### config.mk
export PLATFORM = asap7
export DESIGN_NAME = mem_ctrl_flat
export DESIGN_NICKNAME = d
export VERILOG_FILES = /design/src/rtl/mem_ctrl_pkg.sv /design/src/rtl/mem_ctrl_if.sv /design/src/rtl/mem_ctrl_stats.sv /design/src/rtl/mem_ctrl.sv /design/src/flat_wrapper.sv
export SDC_FILE = /design/constraint.sdc
export NUM_CORES = 1
export LEC_CHECK = 0
export ABC_AREA = 0
export BUFFER_PORTS_ARGS = -buffer_cell BUFx2_ASAP7_75t_R
export CAP_MARGIN = 20
export CORE_AREA = 0.8 0.8 7.5 7.7
export CORNER = WC
export DETAILED_ROUTE_END_ITERATION = 12
export DIE_AREA = 0 0 8.3 8.5
export PLACE_DENSITY = 0.89
export SYNTH_ARGS = -nofsm -noshare
export SYNTH_HDL_FRONTEND = slang
export SYNTH_HIERARCHICAL = 1
export SYNTH_MINIMUM_KEEP_SIZE = 0
export SYNTH_SLANG_ARGS = --single-unit
### constraint.sdc
# times in ps, capacitances in fF
create_clock -name clk -period 360 [get_ports clk]
set_clock_uncertainty 15 [all_clocks]
set_input_delay 36 -clock clk [delete_from_list [all_inputs] [get_ports clk]]
set_output_delay 36 -clock clk [all_outputs]
set_load 0.5 [all_outputs]
### src/rtl/mem_ctrl_pkg.sv
// Shared types and constants for the mem_ctrl request-side memory controller.
// Holds the FSM state encoding, the statistics counter width and a saturating increment.
package mem_ctrl_pkg;

    typedef enum logic [1:0] {
        IDLE    = 2'd0,
        RD_WAIT = 2'd1,
        RSP     = 2'd2
    } state_e;

    localparam int unsigned STAT_WIDTH = 16;

    // Holds at all-ones instead of wrapping back to zero.
    function automatic logic [STAT_WIDTH-1:0] sat_inc(input logic [STAT_WIDTH-1:0] value);
        return (&value) ? value : value + STAT_WIDTH'(1);
    endfunction

endpackage

### src/rtl/mem_ctrl_if.sv
// Bus bundle for mem_ctrl: core request/response channels plus the memory port.
// master = core side, slave = controller, mem = the attached synchronous memory.
interface mem_ctrl_if #(
    parameter int ADDR_WIDTH = 6,
    parameter int DATA_WIDTH = 16
);

    logic                  req_valid;
    logic                  req_ready;
    logic                  req_we;
    logic [ADDR_WIDTH-1:0] req_addr;
    logic [DATA_WIDTH-1:0] req_data;

    logic                  rsp_valid;
    logic                  rsp_ready;
    logic [DATA_WIDTH-1:0] rsp_data;

    logic                  mem_we;
    logic [ADDR_WIDTH-1:0] mem_addr;
    logic [DATA_WIDTH-1:0] mem_data;
    logic [DATA_WIDTH-1:0] mem_out;

    modport master (
        output req_valid, req_we, req_addr, req_data, rsp_ready,
        input  req_ready, rsp_valid, rsp_data
    );

    modport slave (
        input  req_valid, req_we, req_addr, req_data, rsp_ready, mem_out,
        output req_ready, rsp_valid, rsp_data, mem_we, mem_addr, mem_data
    );

    modport mem (
        input  mem_we, mem_addr, mem_data,
        output mem_out
    );

endinterface

### src/rtl/mem_ctrl_stats.sv
// Saturating accepted-read / accepted-write counter pair for mem_ctrl.
// Only instantiated when MEM_CTRL_STATS_EN is defined.
module mem_ctrl_stats
    import mem_ctrl_pkg::*;
(
    input  logic                  clk,
    input  logic                  rst,
    input  logic                  rd_inc,
    input  logic                  wr_inc,
    output logic [STAT_WIDTH-1:0] stat_rd,
    output logic [STAT_WIDTH-1:0] stat_wr
);

    logic [STAT_WIDTH-1:0] rd_cnt_q, rd_cnt_d;
    logic [STAT_WIDTH-1:0] wr_cnt_q, wr_cnt_d;

    always_comb begin
        rd_cnt_d = rd_inc ? sat_inc(rd_cnt_q) : rd_cnt_q;
        wr_cnt_d = wr_inc ? sat_inc(wr_cnt_q) : wr_cnt_q;
    end

    always_ff @(posedge clk) begin
        if (rst) begin
            rd_cnt_q <= '0;
            wr_cnt_q <= '0;
        end else begin
            rd_cnt_q <= rd_cnt_d;
            wr_cnt_q <= wr_cnt_d;
        end
    end

    assign stat_rd = rd_cnt_q;
    assign stat_wr = wr_cnt_q;

endmodule

### src/rtl/mem_ctrl.sv
// Single-outstanding request controller in front of a 1-cycle registered-read memory.
// Optional accept counters (stat_rd/stat_wr) are enabled by defining MEM_CTRL_STATS_EN.
module mem_ctrl
    import mem_ctrl_pkg::*;
#(
    parameter int ADDR_WIDTH = 6,
    parameter int DATA_WIDTH = 16
) (
    input  logic                  clk,
    input  logic                  rst,
    mem_ctrl_if.slave             bus
`ifdef MEM_CTRL_STATS_EN
    ,
    output logic [STAT_WIDTH-1:0] stat_rd,
    output logic [STAT_WIDTH-1:0] stat_wr
`endif
);

    state_e                state_q, state_d;
    logic [ADDR_WIDTH-1:0] addr_q, addr_d;
    logic                  rsp_valid_q, rsp_valid_d;
    logic [DATA_WIDTH-1:0] rsp_data_q, rsp_data_d;

    // NOTE: sequential state uses non-blocking assignments only, so every flop
    // samples the pre-edge value of every other flop regardless of block order.
    always_ff @(posedge clk) begin
        if (rst) begin
            state_q     <= IDLE;
            addr_q      <= '0;
            rsp_valid_q <= 1'b0;
            rsp_data_q  <= '0;
        end else begin
            state_q     <= state_d;
            addr_q      <= addr_d;
            rsp_valid_q <= rsp_valid_d;
            rsp_data_q  <= rsp_data_d;
        end
    end

    // NOTE: every variable gets a hold-value default before the case, so no
    // path leaves it unassigned and no latch is inferred.
    always_comb begin
        state_d     = state_q;
        addr_d      = addr_q;
        rsp_valid_d = rsp_valid_q;
        rsp_data_d  = rsp_data_q;
        unique case (state_q)
            IDLE: begin
                if (bus.req_valid && !bus.req_we) begin
                    addr_d  = bus.req_addr;
                    state_d = RD_WAIT;
                end
            end
            RD_WAIT: begin
                // The memory registered the read at the accept edge; its output is valid now.
                rsp_data_d  = bus.mem_out;
                rsp_valid_d = 1'b1;
                state_d     = RSP;
            end
            RSP: begin
                if (bus.rsp_ready) begin
                    rsp_valid_d = 1'b0;
                    state_d     = IDLE;
                end
            end
            default: state_d = IDLE;
        endcase
    end

    always_comb begin
        bus.req_ready = (state_q == IDLE) && !rst;
        bus.mem_we    = (state_q == IDLE) && !rst && bus.req_valid && bus.req_we;
        bus.mem_addr  = (state_q == IDLE) ? bus.req_addr : addr_q;
        bus.mem_data  = bus.req_data;
        bus.rsp_valid = rsp_valid_q;
        bus.rsp_data  = rsp_data_q;
    end

`ifdef MEM_CTRL_STATS_EN
    logic rd_accept;
    logic wr_accept;

    assign rd_accept = bus.req_valid && bus.req_ready && !bus.req_we;
    assign wr_accept = bus.req_valid && bus.req_ready && bus.req_we;

    mem_ctrl_stats u_stats (
        .clk     (clk),
        .rst     (rst),
        .rd_inc  (rd_accept),
        .wr_inc  (wr_accept),
        .stat_rd (stat_rd),
        .stat_wr (stat_wr)
    );
`endif

endmodule
### src/flat_wrapper.sv
// flat-port wrapper written by rule: the top's interface ports become plain ports
module mem_ctrl_flat import mem_ctrl_pkg::*;
#(
    parameter int ADDR_WIDTH = 6,
    parameter int DATA_WIDTH = 16
)
  (clk, rst, bus_req_valid, bus_req_we, bus_req_addr, bus_req_data, bus_rsp_ready, bus_mem_out, bus_req_ready, bus_rsp_valid, bus_rsp_data, bus_mem_we, bus_mem_addr, bus_mem_data);
  mem_ctrl_if #(.ADDR_WIDTH(ADDR_WIDTH), .DATA_WIDTH(DATA_WIDTH)) bus_i ();
  input  logic clk;
  input  logic rst;
  input wire logic [$bits(bus_i.req_valid)-1:0] bus_req_valid;
  input wire logic [$bits(bus_i.req_we)-1:0] bus_req_we;
  input wire logic [$bits(bus_i.req_addr)-1:0] bus_req_addr;
  input wire logic [$bits(bus_i.req_data)-1:0] bus_req_data;
  input wire logic [$bits(bus_i.rsp_ready)-1:0] bus_rsp_ready;
  input wire logic [$bits(bus_i.mem_out)-1:0] bus_mem_out;
  output wire logic [$bits(bus_i.req_ready)-1:0] bus_req_ready;
  output wire logic [$bits(bus_i.rsp_valid)-1:0] bus_rsp_valid;
  output wire logic [$bits(bus_i.rsp_data)-1:0] bus_rsp_data;
  output wire logic [$bits(bus_i.mem_we)-1:0] bus_mem_we;
  output wire logic [$bits(bus_i.mem_addr)-1:0] bus_mem_addr;
  output wire logic [$bits(bus_i.mem_data)-1:0] bus_mem_data;
  assign bus_i.req_valid = bus_req_valid;
  assign bus_i.req_we = bus_req_we;
  assign bus_i.req_addr = bus_req_addr;
  assign bus_i.req_data = bus_req_data;
  assign bus_i.rsp_ready = bus_rsp_ready;
  assign bus_i.mem_out = bus_mem_out;
  assign bus_req_ready = bus_i.req_ready;
  assign bus_rsp_valid = bus_i.rsp_valid;
  assign bus_rsp_data = bus_i.rsp_data;
  assign bus_mem_we = bus_i.mem_we;
  assign bus_mem_addr = bus_i.mem_addr;
  assign bus_mem_data = bus_i.mem_data;
  mem_ctrl #(.ADDR_WIDTH(ADDR_WIDTH), .DATA_WIDTH(DATA_WIDTH)) u_core (.clk(clk), .rst(rst), .bus(bus_i));
endmodule
==> results_dict.tcl, run 1 <==
set metrics [dict create \
    r2r_slack_ps 12 \
    violations "negative setup slack" \
    wl_per_cell_um 1.40 \
    cts_max_level 1 \
    worstPathMaxFanout 5 \
    ir_worst_vdd_v 0.00140 \
    post-route-period-util_pct 104 \
    cts_tree "built" \
    finalNonFillerCells 239 \
    syn-cell-area_sq_um 20.0 \
    drive_gt1_share_pct 54.5 \
    cp_cell_sequence "NAND2x2 -> BUFx6f -> NAND2x1 -> OA21x2 -> BUFx3" \
    die-area_sq_um 70.6 \
    min_period_ps 373 \
    tns_ps -67.0 \
    cts.clk_slew.worst_paths_ps 66 \
    end_kind "primary output" \
    setup_viol 6 \
    path_class "reg -> out" \
    cpLargestDelayFamily "flip-flops" \
    num_vias 1370 \
    critPathLaunch "u_core/state_q[0]$_SDFFE_PP0P_" \
    max_freq_mhz 2680 \
    cp_num_buf_inv 2 \
    seq_area_sq_um 7.29 \
    fp.dieW_um 8.30 \
    syn-num-nets 208 \
    reg2reg_from "u_core/state_q[0]$_SDFFE_PP0P_" \
    r2r_end "u_core/addr_q[5]$_SDFFE_PP0P_" \
    m2Wirelength_um 125 \
    drv_slew 0 \
    clockRootBuffer "BUFx2" \
    cts_buffers 3 \
    die_h_um 8.50 \
    fill_cells 260 \
    rows 25 \
    crit_end "bus_mem_addr[2]" \
    ff2ff_path_depth 4 \
    cts_buffer_depth 2 \
    final_antenna_net_count 0 \
    dp.cells 221 \
    hold_path.class "in -> reg" \
    required_ps 309 \
    ys_seq_elements 25 \
    synthCells 165 \
    dp_hpwl_um 234 \
    critical-path-slowest-cell "DFFHQNx1" \
    core_area_sq_um 44.8 \
    grt_overflow 0 \
    rsz0062_at_grt "true" \
    grt_max_degree 24 \
    clk_latency_ps 73 \
    grt_pass1_wl_um 520 \
    tightest_slew_ps 183 \
    clock_sinks 25 \
    nNetsFinal 233 \
    start_util_pct 44.6 \
    first_iter_violations 4 \
    track_usage_pct 5.85 \
    slowest_delay_ps 105 \
    routabilityCongestion 0.498 \
    yosysUniqueCellTypes 20 \
    slew-limit-headroom_pct 42.9 \
    wirelength_um 334 \
    cp-start-kind "flop" \
    cp.depth 5 \
    via_per_inst 5.73 \
    multi_input_area_sq_um 7.01 \
    area_delta_synth_final_pct 12.3 \
    status "finished, violations left" \
    yosysSeqAreaShare_pct 36.4 \
    setup_slack_ps -12.7 \
    finalHoldViolCount 0 \
    grt_pass1_vias 1278 \
    power.density_nw_per_um2 5970 \
    drv_cap 0 \
    yosysWarnings 33 \
    drc 0 \
    io-pin-count 84 \
    dr_wl_m3_um 149 \
    firstDrtPassIters 3 \
    avgSynthCellArea_sq_um 0.121 \
    p_leak_nw 289 \
    arrival_ps 322 \
    wl_m4_um 33 \
    io_buffers 51 \
    num_antenna_cells 0 \
]
stage by stage:
step / power [mW] / hold WS (ps) / instance area, sq um / util, % / setup WS [ps]
CTS: 0.134 / 1.81 / 22.3 / 49.8 / -12.7
global placement: 0.0981 / 49.9 / 20.7 / 46.1 / 31.0
global route: 0.139 / 1.41 / 22.5 / 50.1 / -26.1
detailed placement: 0.0983 / 49.3 / 20.7 / 46.1 / 26.3
floorplan: 0.0971 / 17.5 / 20.0 / - / 32.3
finish: 0.134 / 4.02 / 22.5 / 50.1 / -12.7
layout make-up:
type                    count  share of cell area (%)
clock buffers               4                    1.88
repair buffers             65                    22.4
flip-flops and latches     25                    32.4
well taps                  50                    6.49
inverters                  28                    5.58
multi-input cells          67                    31.2
sequential cells by signal, indices dropped and copies added (netlist names):
name / flops
u_core/bus.rsp_data: 16
u_core/addr_q: 6
u_core/state_q: 2
u_core/bus.rsp_valid: 1
placed cells by master (no fill, tap or decap):
| cell | count |
|---|---|
| AND3x1 | 3 |
| AND4x2 | 1 |
| AO21x1 | 1 |
| AOI221x1 | 1 |
| BUFx10 | 1 |
| BUFx2 | 58 |
| BUFx3 | 7 |
| BUFx5 | 1 |
| BUFx6f | 2 |
| DFFHQNx1 | 25 |
| INVx1 | 27 |
| INVx3 | 1 |
| NAND2x1 | 6 |
| NAND2x2 | 1 |
| NOR2x1 | 1 |
| NOR2x2 | 2 |
| OA211x2 | 22 |
| OA21x2 | 7 |
| OR3x1 | 16 |
| OR4x1 | 6 |
cells by family after synthesis:
logic type	count (synthesis)	share of synthesized area, %
AOI/OAI and AO/OA	31	17.9
buffers and inverters	74	29.2
DFF	25	36.4
and+or+nand+nor	35	16.5
report_power, final:
part	switching, mW	internal, mW	total [mW]
combinational	0.0112	0.0167	0.0281
clock	0.0192	0.0159	0.0351
sequential	0.00161	0.0693	0.0710
total	0.0320	0.102	0.134
worst min path at each step:
stage                       start                           endpoint  slack, ps  cells past startpoint
finish              bus_rsp_ready     u_core/state_q[1]$_SDFFE_PP0P_          4                      4
global route        bus_rsp_ready     u_core/state_q[1]$_SDFFE_PP0P_          1                      4
CTS                 bus_rsp_ready     u_core/state_q[1]$_SDFFE_PP0P_          2                      4
detailed placement            rst  u_core/bus.rsp_valid$_SDFFE_PP0P_         49                      2
global placement              rst  u_core/bus.rsp_valid$_SDFFE_PP0P_         50                      2
floorplan                     rst  u_core/bus.rsp_valid$_SDFFE_PP0P_         18                      1
metal layers:
| metal | share of wire (%) | vias up | global-route usage, % |
|---|---|---|---|
| M7 | 0 | - | 0 |
| M6 | 0 | 0 | 0.394 |
| M5 | 7.5 | 8 | 2.80 |
| M4 | 9.9 | 47 | 2.57 |
| M3 | 45 | 88 | 11.3 |
| M2 | 37 | 670 | 11.7 |
| M1 | - | 557 | - |
worst reg2reg max path, stage by stage (launching register included):
cell      delay (ps)
DFFHQNx1         104
BUFx2             38
BUFx5             50
AND4x2            75
OA211x2           46
synthesized netlist by cell type:
cell type	number	share of area (%)
OA211x2	22	13
OR3x1	16	7.0
AND3x1	3	1.3
AOI221x1	1	1.0
NOR2x1	1	0.44
INVx2	1	0.29
BUFx4f	1	0.58
OA21x2	7	3.6
NOR2x2	1	0.73
BUFx6f	10	7.3
DFFHQNx1	25	36
NAND2x1	6	2.6
BUFx2	26	9.5
INVx1	27	5.9
AND4x2	1	0.58
NAND2x2	1	0.73
BUFx3	7	3.1
OR4x1	6	3.1
BUFx12f	2	2.6
AO21x1	1	0.44
repair_timing:
action | in CTS | in global routing
setup buffers | 6 | 0
pin swaps | 1 | 2
resized for setup | 7 | 2
hold buffers | 6 | 0
endpoints found under the hold margin | 2 | 0
setup endpoints to repair | 8 | 23
gates cloned | 1 | 1
(Power assumes the default switching activity.)
==> inputs of run 2 (changes only) <==
--- a/config.mk
+++ b/config.mk
@@ -12,7 +12,7 @@
 export CORNER = WC
 export DETAILED_ROUTE_END_ITERATION = 12
 export DIE_AREA = 0 0 8.3 8.5
-export PLACE_DENSITY = 0.89
+export PLACE_DENSITY = 0.77
 export SYNTH_ARGS = -nofsm -noshare
 export SYNTH_HDL_FRONTEND = slang
 export SYNTH_HIERARCHICAL = 1
==> results_dict.tcl, run 2 (synthesized netlist as in run 1, its figures left out) <==
set metrics [dict create \
    finalHoldViolCount 0 \
    post-route-period-util_pct 103 \
    layout_commonest_cell "BUFx2" \
    status "finished, violations left" \
    wirelength_um 329 \
    pwr-share-comb_pct 21.7 \
    cts_max_level 1 \
    ir_worst_vdd_v 0.00138 \
    cts_buffers 3 \
    min_period_ps 370 \
    max_freq_mhz 2700 \
    setup_viol 6 \
    clock_sinks 25 \
    p_int_uw 94.2 \
    sequentialPowerShare_pct 56.7 \
    area_delta_synth_final_pct 9.77 \
    dp_hpwl_um 243 \
    num_antenna_cells 0 \
    critPathLaunch "u_core/state_q[0]$_SDFFE_PP0P_" \
    via_per_inst 5.79 \
    largest_reg_flops 16 \
    required_ps 309 \
    core_area_sq_um 44.8 \
    slowest_delay_ps 105 \
    setup_slack_ps -10.1 \
    clk_latency_ps 72 \
    m2Wirelength_um 115 \
    power.density_nw_per_um2 5700 \
    routabilityCongestion 0.498 \
    first_iter_violations 28 \
    p_leak_nw 276 \
    num_vias 1360 \
    worstPathMaxFanout 9 \
    clockRootBuffer "BUFx2" \
    grt_pass1_wl_um 530 \
    hold_ws_ps 4.09 \
    io_buffers 51 \
    cp-start-kind "flop" \
    cp.depth 5 \
    dpl_worst_slack_ps 23.2 \
    wl_per_cell_um 1.40 \
    crit_end "bus_mem_addr[5]" \
    drv_slew 0 \
    clockPowerShare_pct 21.5 \
    cpLargestDelayFamily "flip-flops" \
    drc 0 \
    cp_cell_sequence "NAND2x2 -> BUFx6f -> NAND2x1 -> OA21x2 -> BUFx3" \
    die-area_sq_um 70.6 \
    hold_path.class "in -> reg" \
    end_kind "primary output" \
    start_util_pct 44.6 \
    grt_overflow 0 \
    critical-path-slowest-cell "DFFHQNx1" \
    tightest_slew_ps 187 \
    rows 25 \
    drive_gt1_share_pct 53.5 \
    firstDrtPassIters 3 \
    arrival_ps 319 \
    r2r_slack_ps 11 \
    multi_input_area_sq_um 6.87 \
    cts.clk_slew.worst_paths_ps 64 \
    cts_tree "built" \
    nNetsFinal 229 \
    layout_common_cells "BUFx2, INVx1, DFFHQNx1" \
    seq_area_sq_um 7.29 \
    track_usage_pct 5.93 \
    r2r_end "u_core/bus.rsp_data[5]$_SDFFE_PP0P_" \
    fp.dieW_um 8.30 \
    final_antenna_net_count 0 \
    io-pin-count 84 \
    fill_cells 266 \
    rsz0062_at_grt "true" \
    slew-limit-headroom_pct 41.5 \
    die_h_um 8.50 \
    ff2ff_path_depth 4 \
    cp_num_buf_inv 2 \
    grt_max_degree 24 \
    wl_m4_um 34 \
    cts_buffer_depth 2 \
    grt_pass1_vias 1341 \
    path_class "reg -> out" \
    reg2reg_from "u_core/state_q[0]$_SDFFE_PP0P_" \
    dr_wl_m3_um 151 \
    netSwitchingPower_uw 30.6 \
    drv_cap 0 \
    swShare_pct 24.5 \
    violations "negative setup slack" \
]
run 2: changes by cell type in the layout (fill, tap and decap cells not counted), sizes merged:
| cell | previous run | this run |
|---|---|---|
| BUF | 69 | 66 |
| NOR2 | 3 | 2 |
run 2: power by group through the flow:
| stage | combinational (mW) | sequential, mW | clock, mW |
|---|---|---|---|
| finish | 0.0272 | 0.0710 | 0.0270 |
| global route | 0.0289 | 0.0712 | 0.0292 |
| CTS | 0.0272 | 0.0710 | 0.0277 |
| detailed placement | 0.0249 | 0.0737 | 0 |
| global placement | 0.0247 | 0.0737 | 0 |
| floorplan | 0.0234 | 0.0737 | 0 |
run 2: worst register-to-register path, stage by stage (launching register included):
cell	delay, ps
DFFHQNx1	105
BUFx2	42
BUFx4f	46
NOR2x2	55
OA211x2	63
run 2: what timing repair did:
action                                  CTS  global route
resized for setup                        13             1
endpoints found under the setup margin    7             7
pin swaps                                 1             1
hold buffers                              6             0
endpoints found under the hold margin     2             0
setup buffers                             1             1
run 2: per-stage QoR:
step / area [sq um] / setup TNS [ps] / power, mW / cells / util, %
final: 22.0 / -59.3 / 0.125 / 235 / 49.0
after floorplan: 20.0 / 0 / 0.0971 / 165 / -
after global routing: 22.0 / -159 / 0.129 / 235 / 49.0
after detailed placement: 20.8 / 0 / 0.0987 / 223 / 46.4
after CTS: 21.9 / -68.4 / 0.126 / 234 / 48.7
after global placement: 20.8 / 0 / 0.0984 / 223 / 46.4
run 2: how the worst min path moves through the flow:
stage / from / to / slack, ps / depth (start not counted)
6_report: bus_rsp_ready / u_core/state_q[1]$_SDFFE_PP0P_ / 4 / 4
5_1_grt: bus_rsp_ready / u_core/state_q[1]$_SDFFE_PP0P_ / 0.3 / 4
2_1_floorplan: rst / u_core/bus.rsp_valid$_SDFFE_PP0P_ / 18 / 1
4_1_cts: bus_rsp_ready / u_core/state_q[1]$_SDFFE_PP0P_ / 3 / 4
3_3_place_gp: rst / u_core/bus.rsp_valid$_SDFFE_PP0P_ / 53 / 2
3_5_place_dp: rst / u_core/bus.rsp_valid$_SDFFE_PP0P_ / 53 / 2
run 2: final cells by class:
type | instances | share of cell area [%]
Clock buffer | 4 | 1.33
Inverter | 28 | 5.71
Multi-Input combinational cell | 66 | 31.3
Sequential cell | 25 | 33.2
Tap cell | 50 | 6.64
Timing Repair Buffer | 62 | 21.8
run 2: per-layer routing:
metal,track usage (%),vias to the layer above,share of wire [%]
M2,11.2,662,35
M1,-,548,-
M5,2.61,10,7.9
M7,0,-,0
M3,12.1,85,46
M4,2.63,55,10
M6,0.493,0,0.30
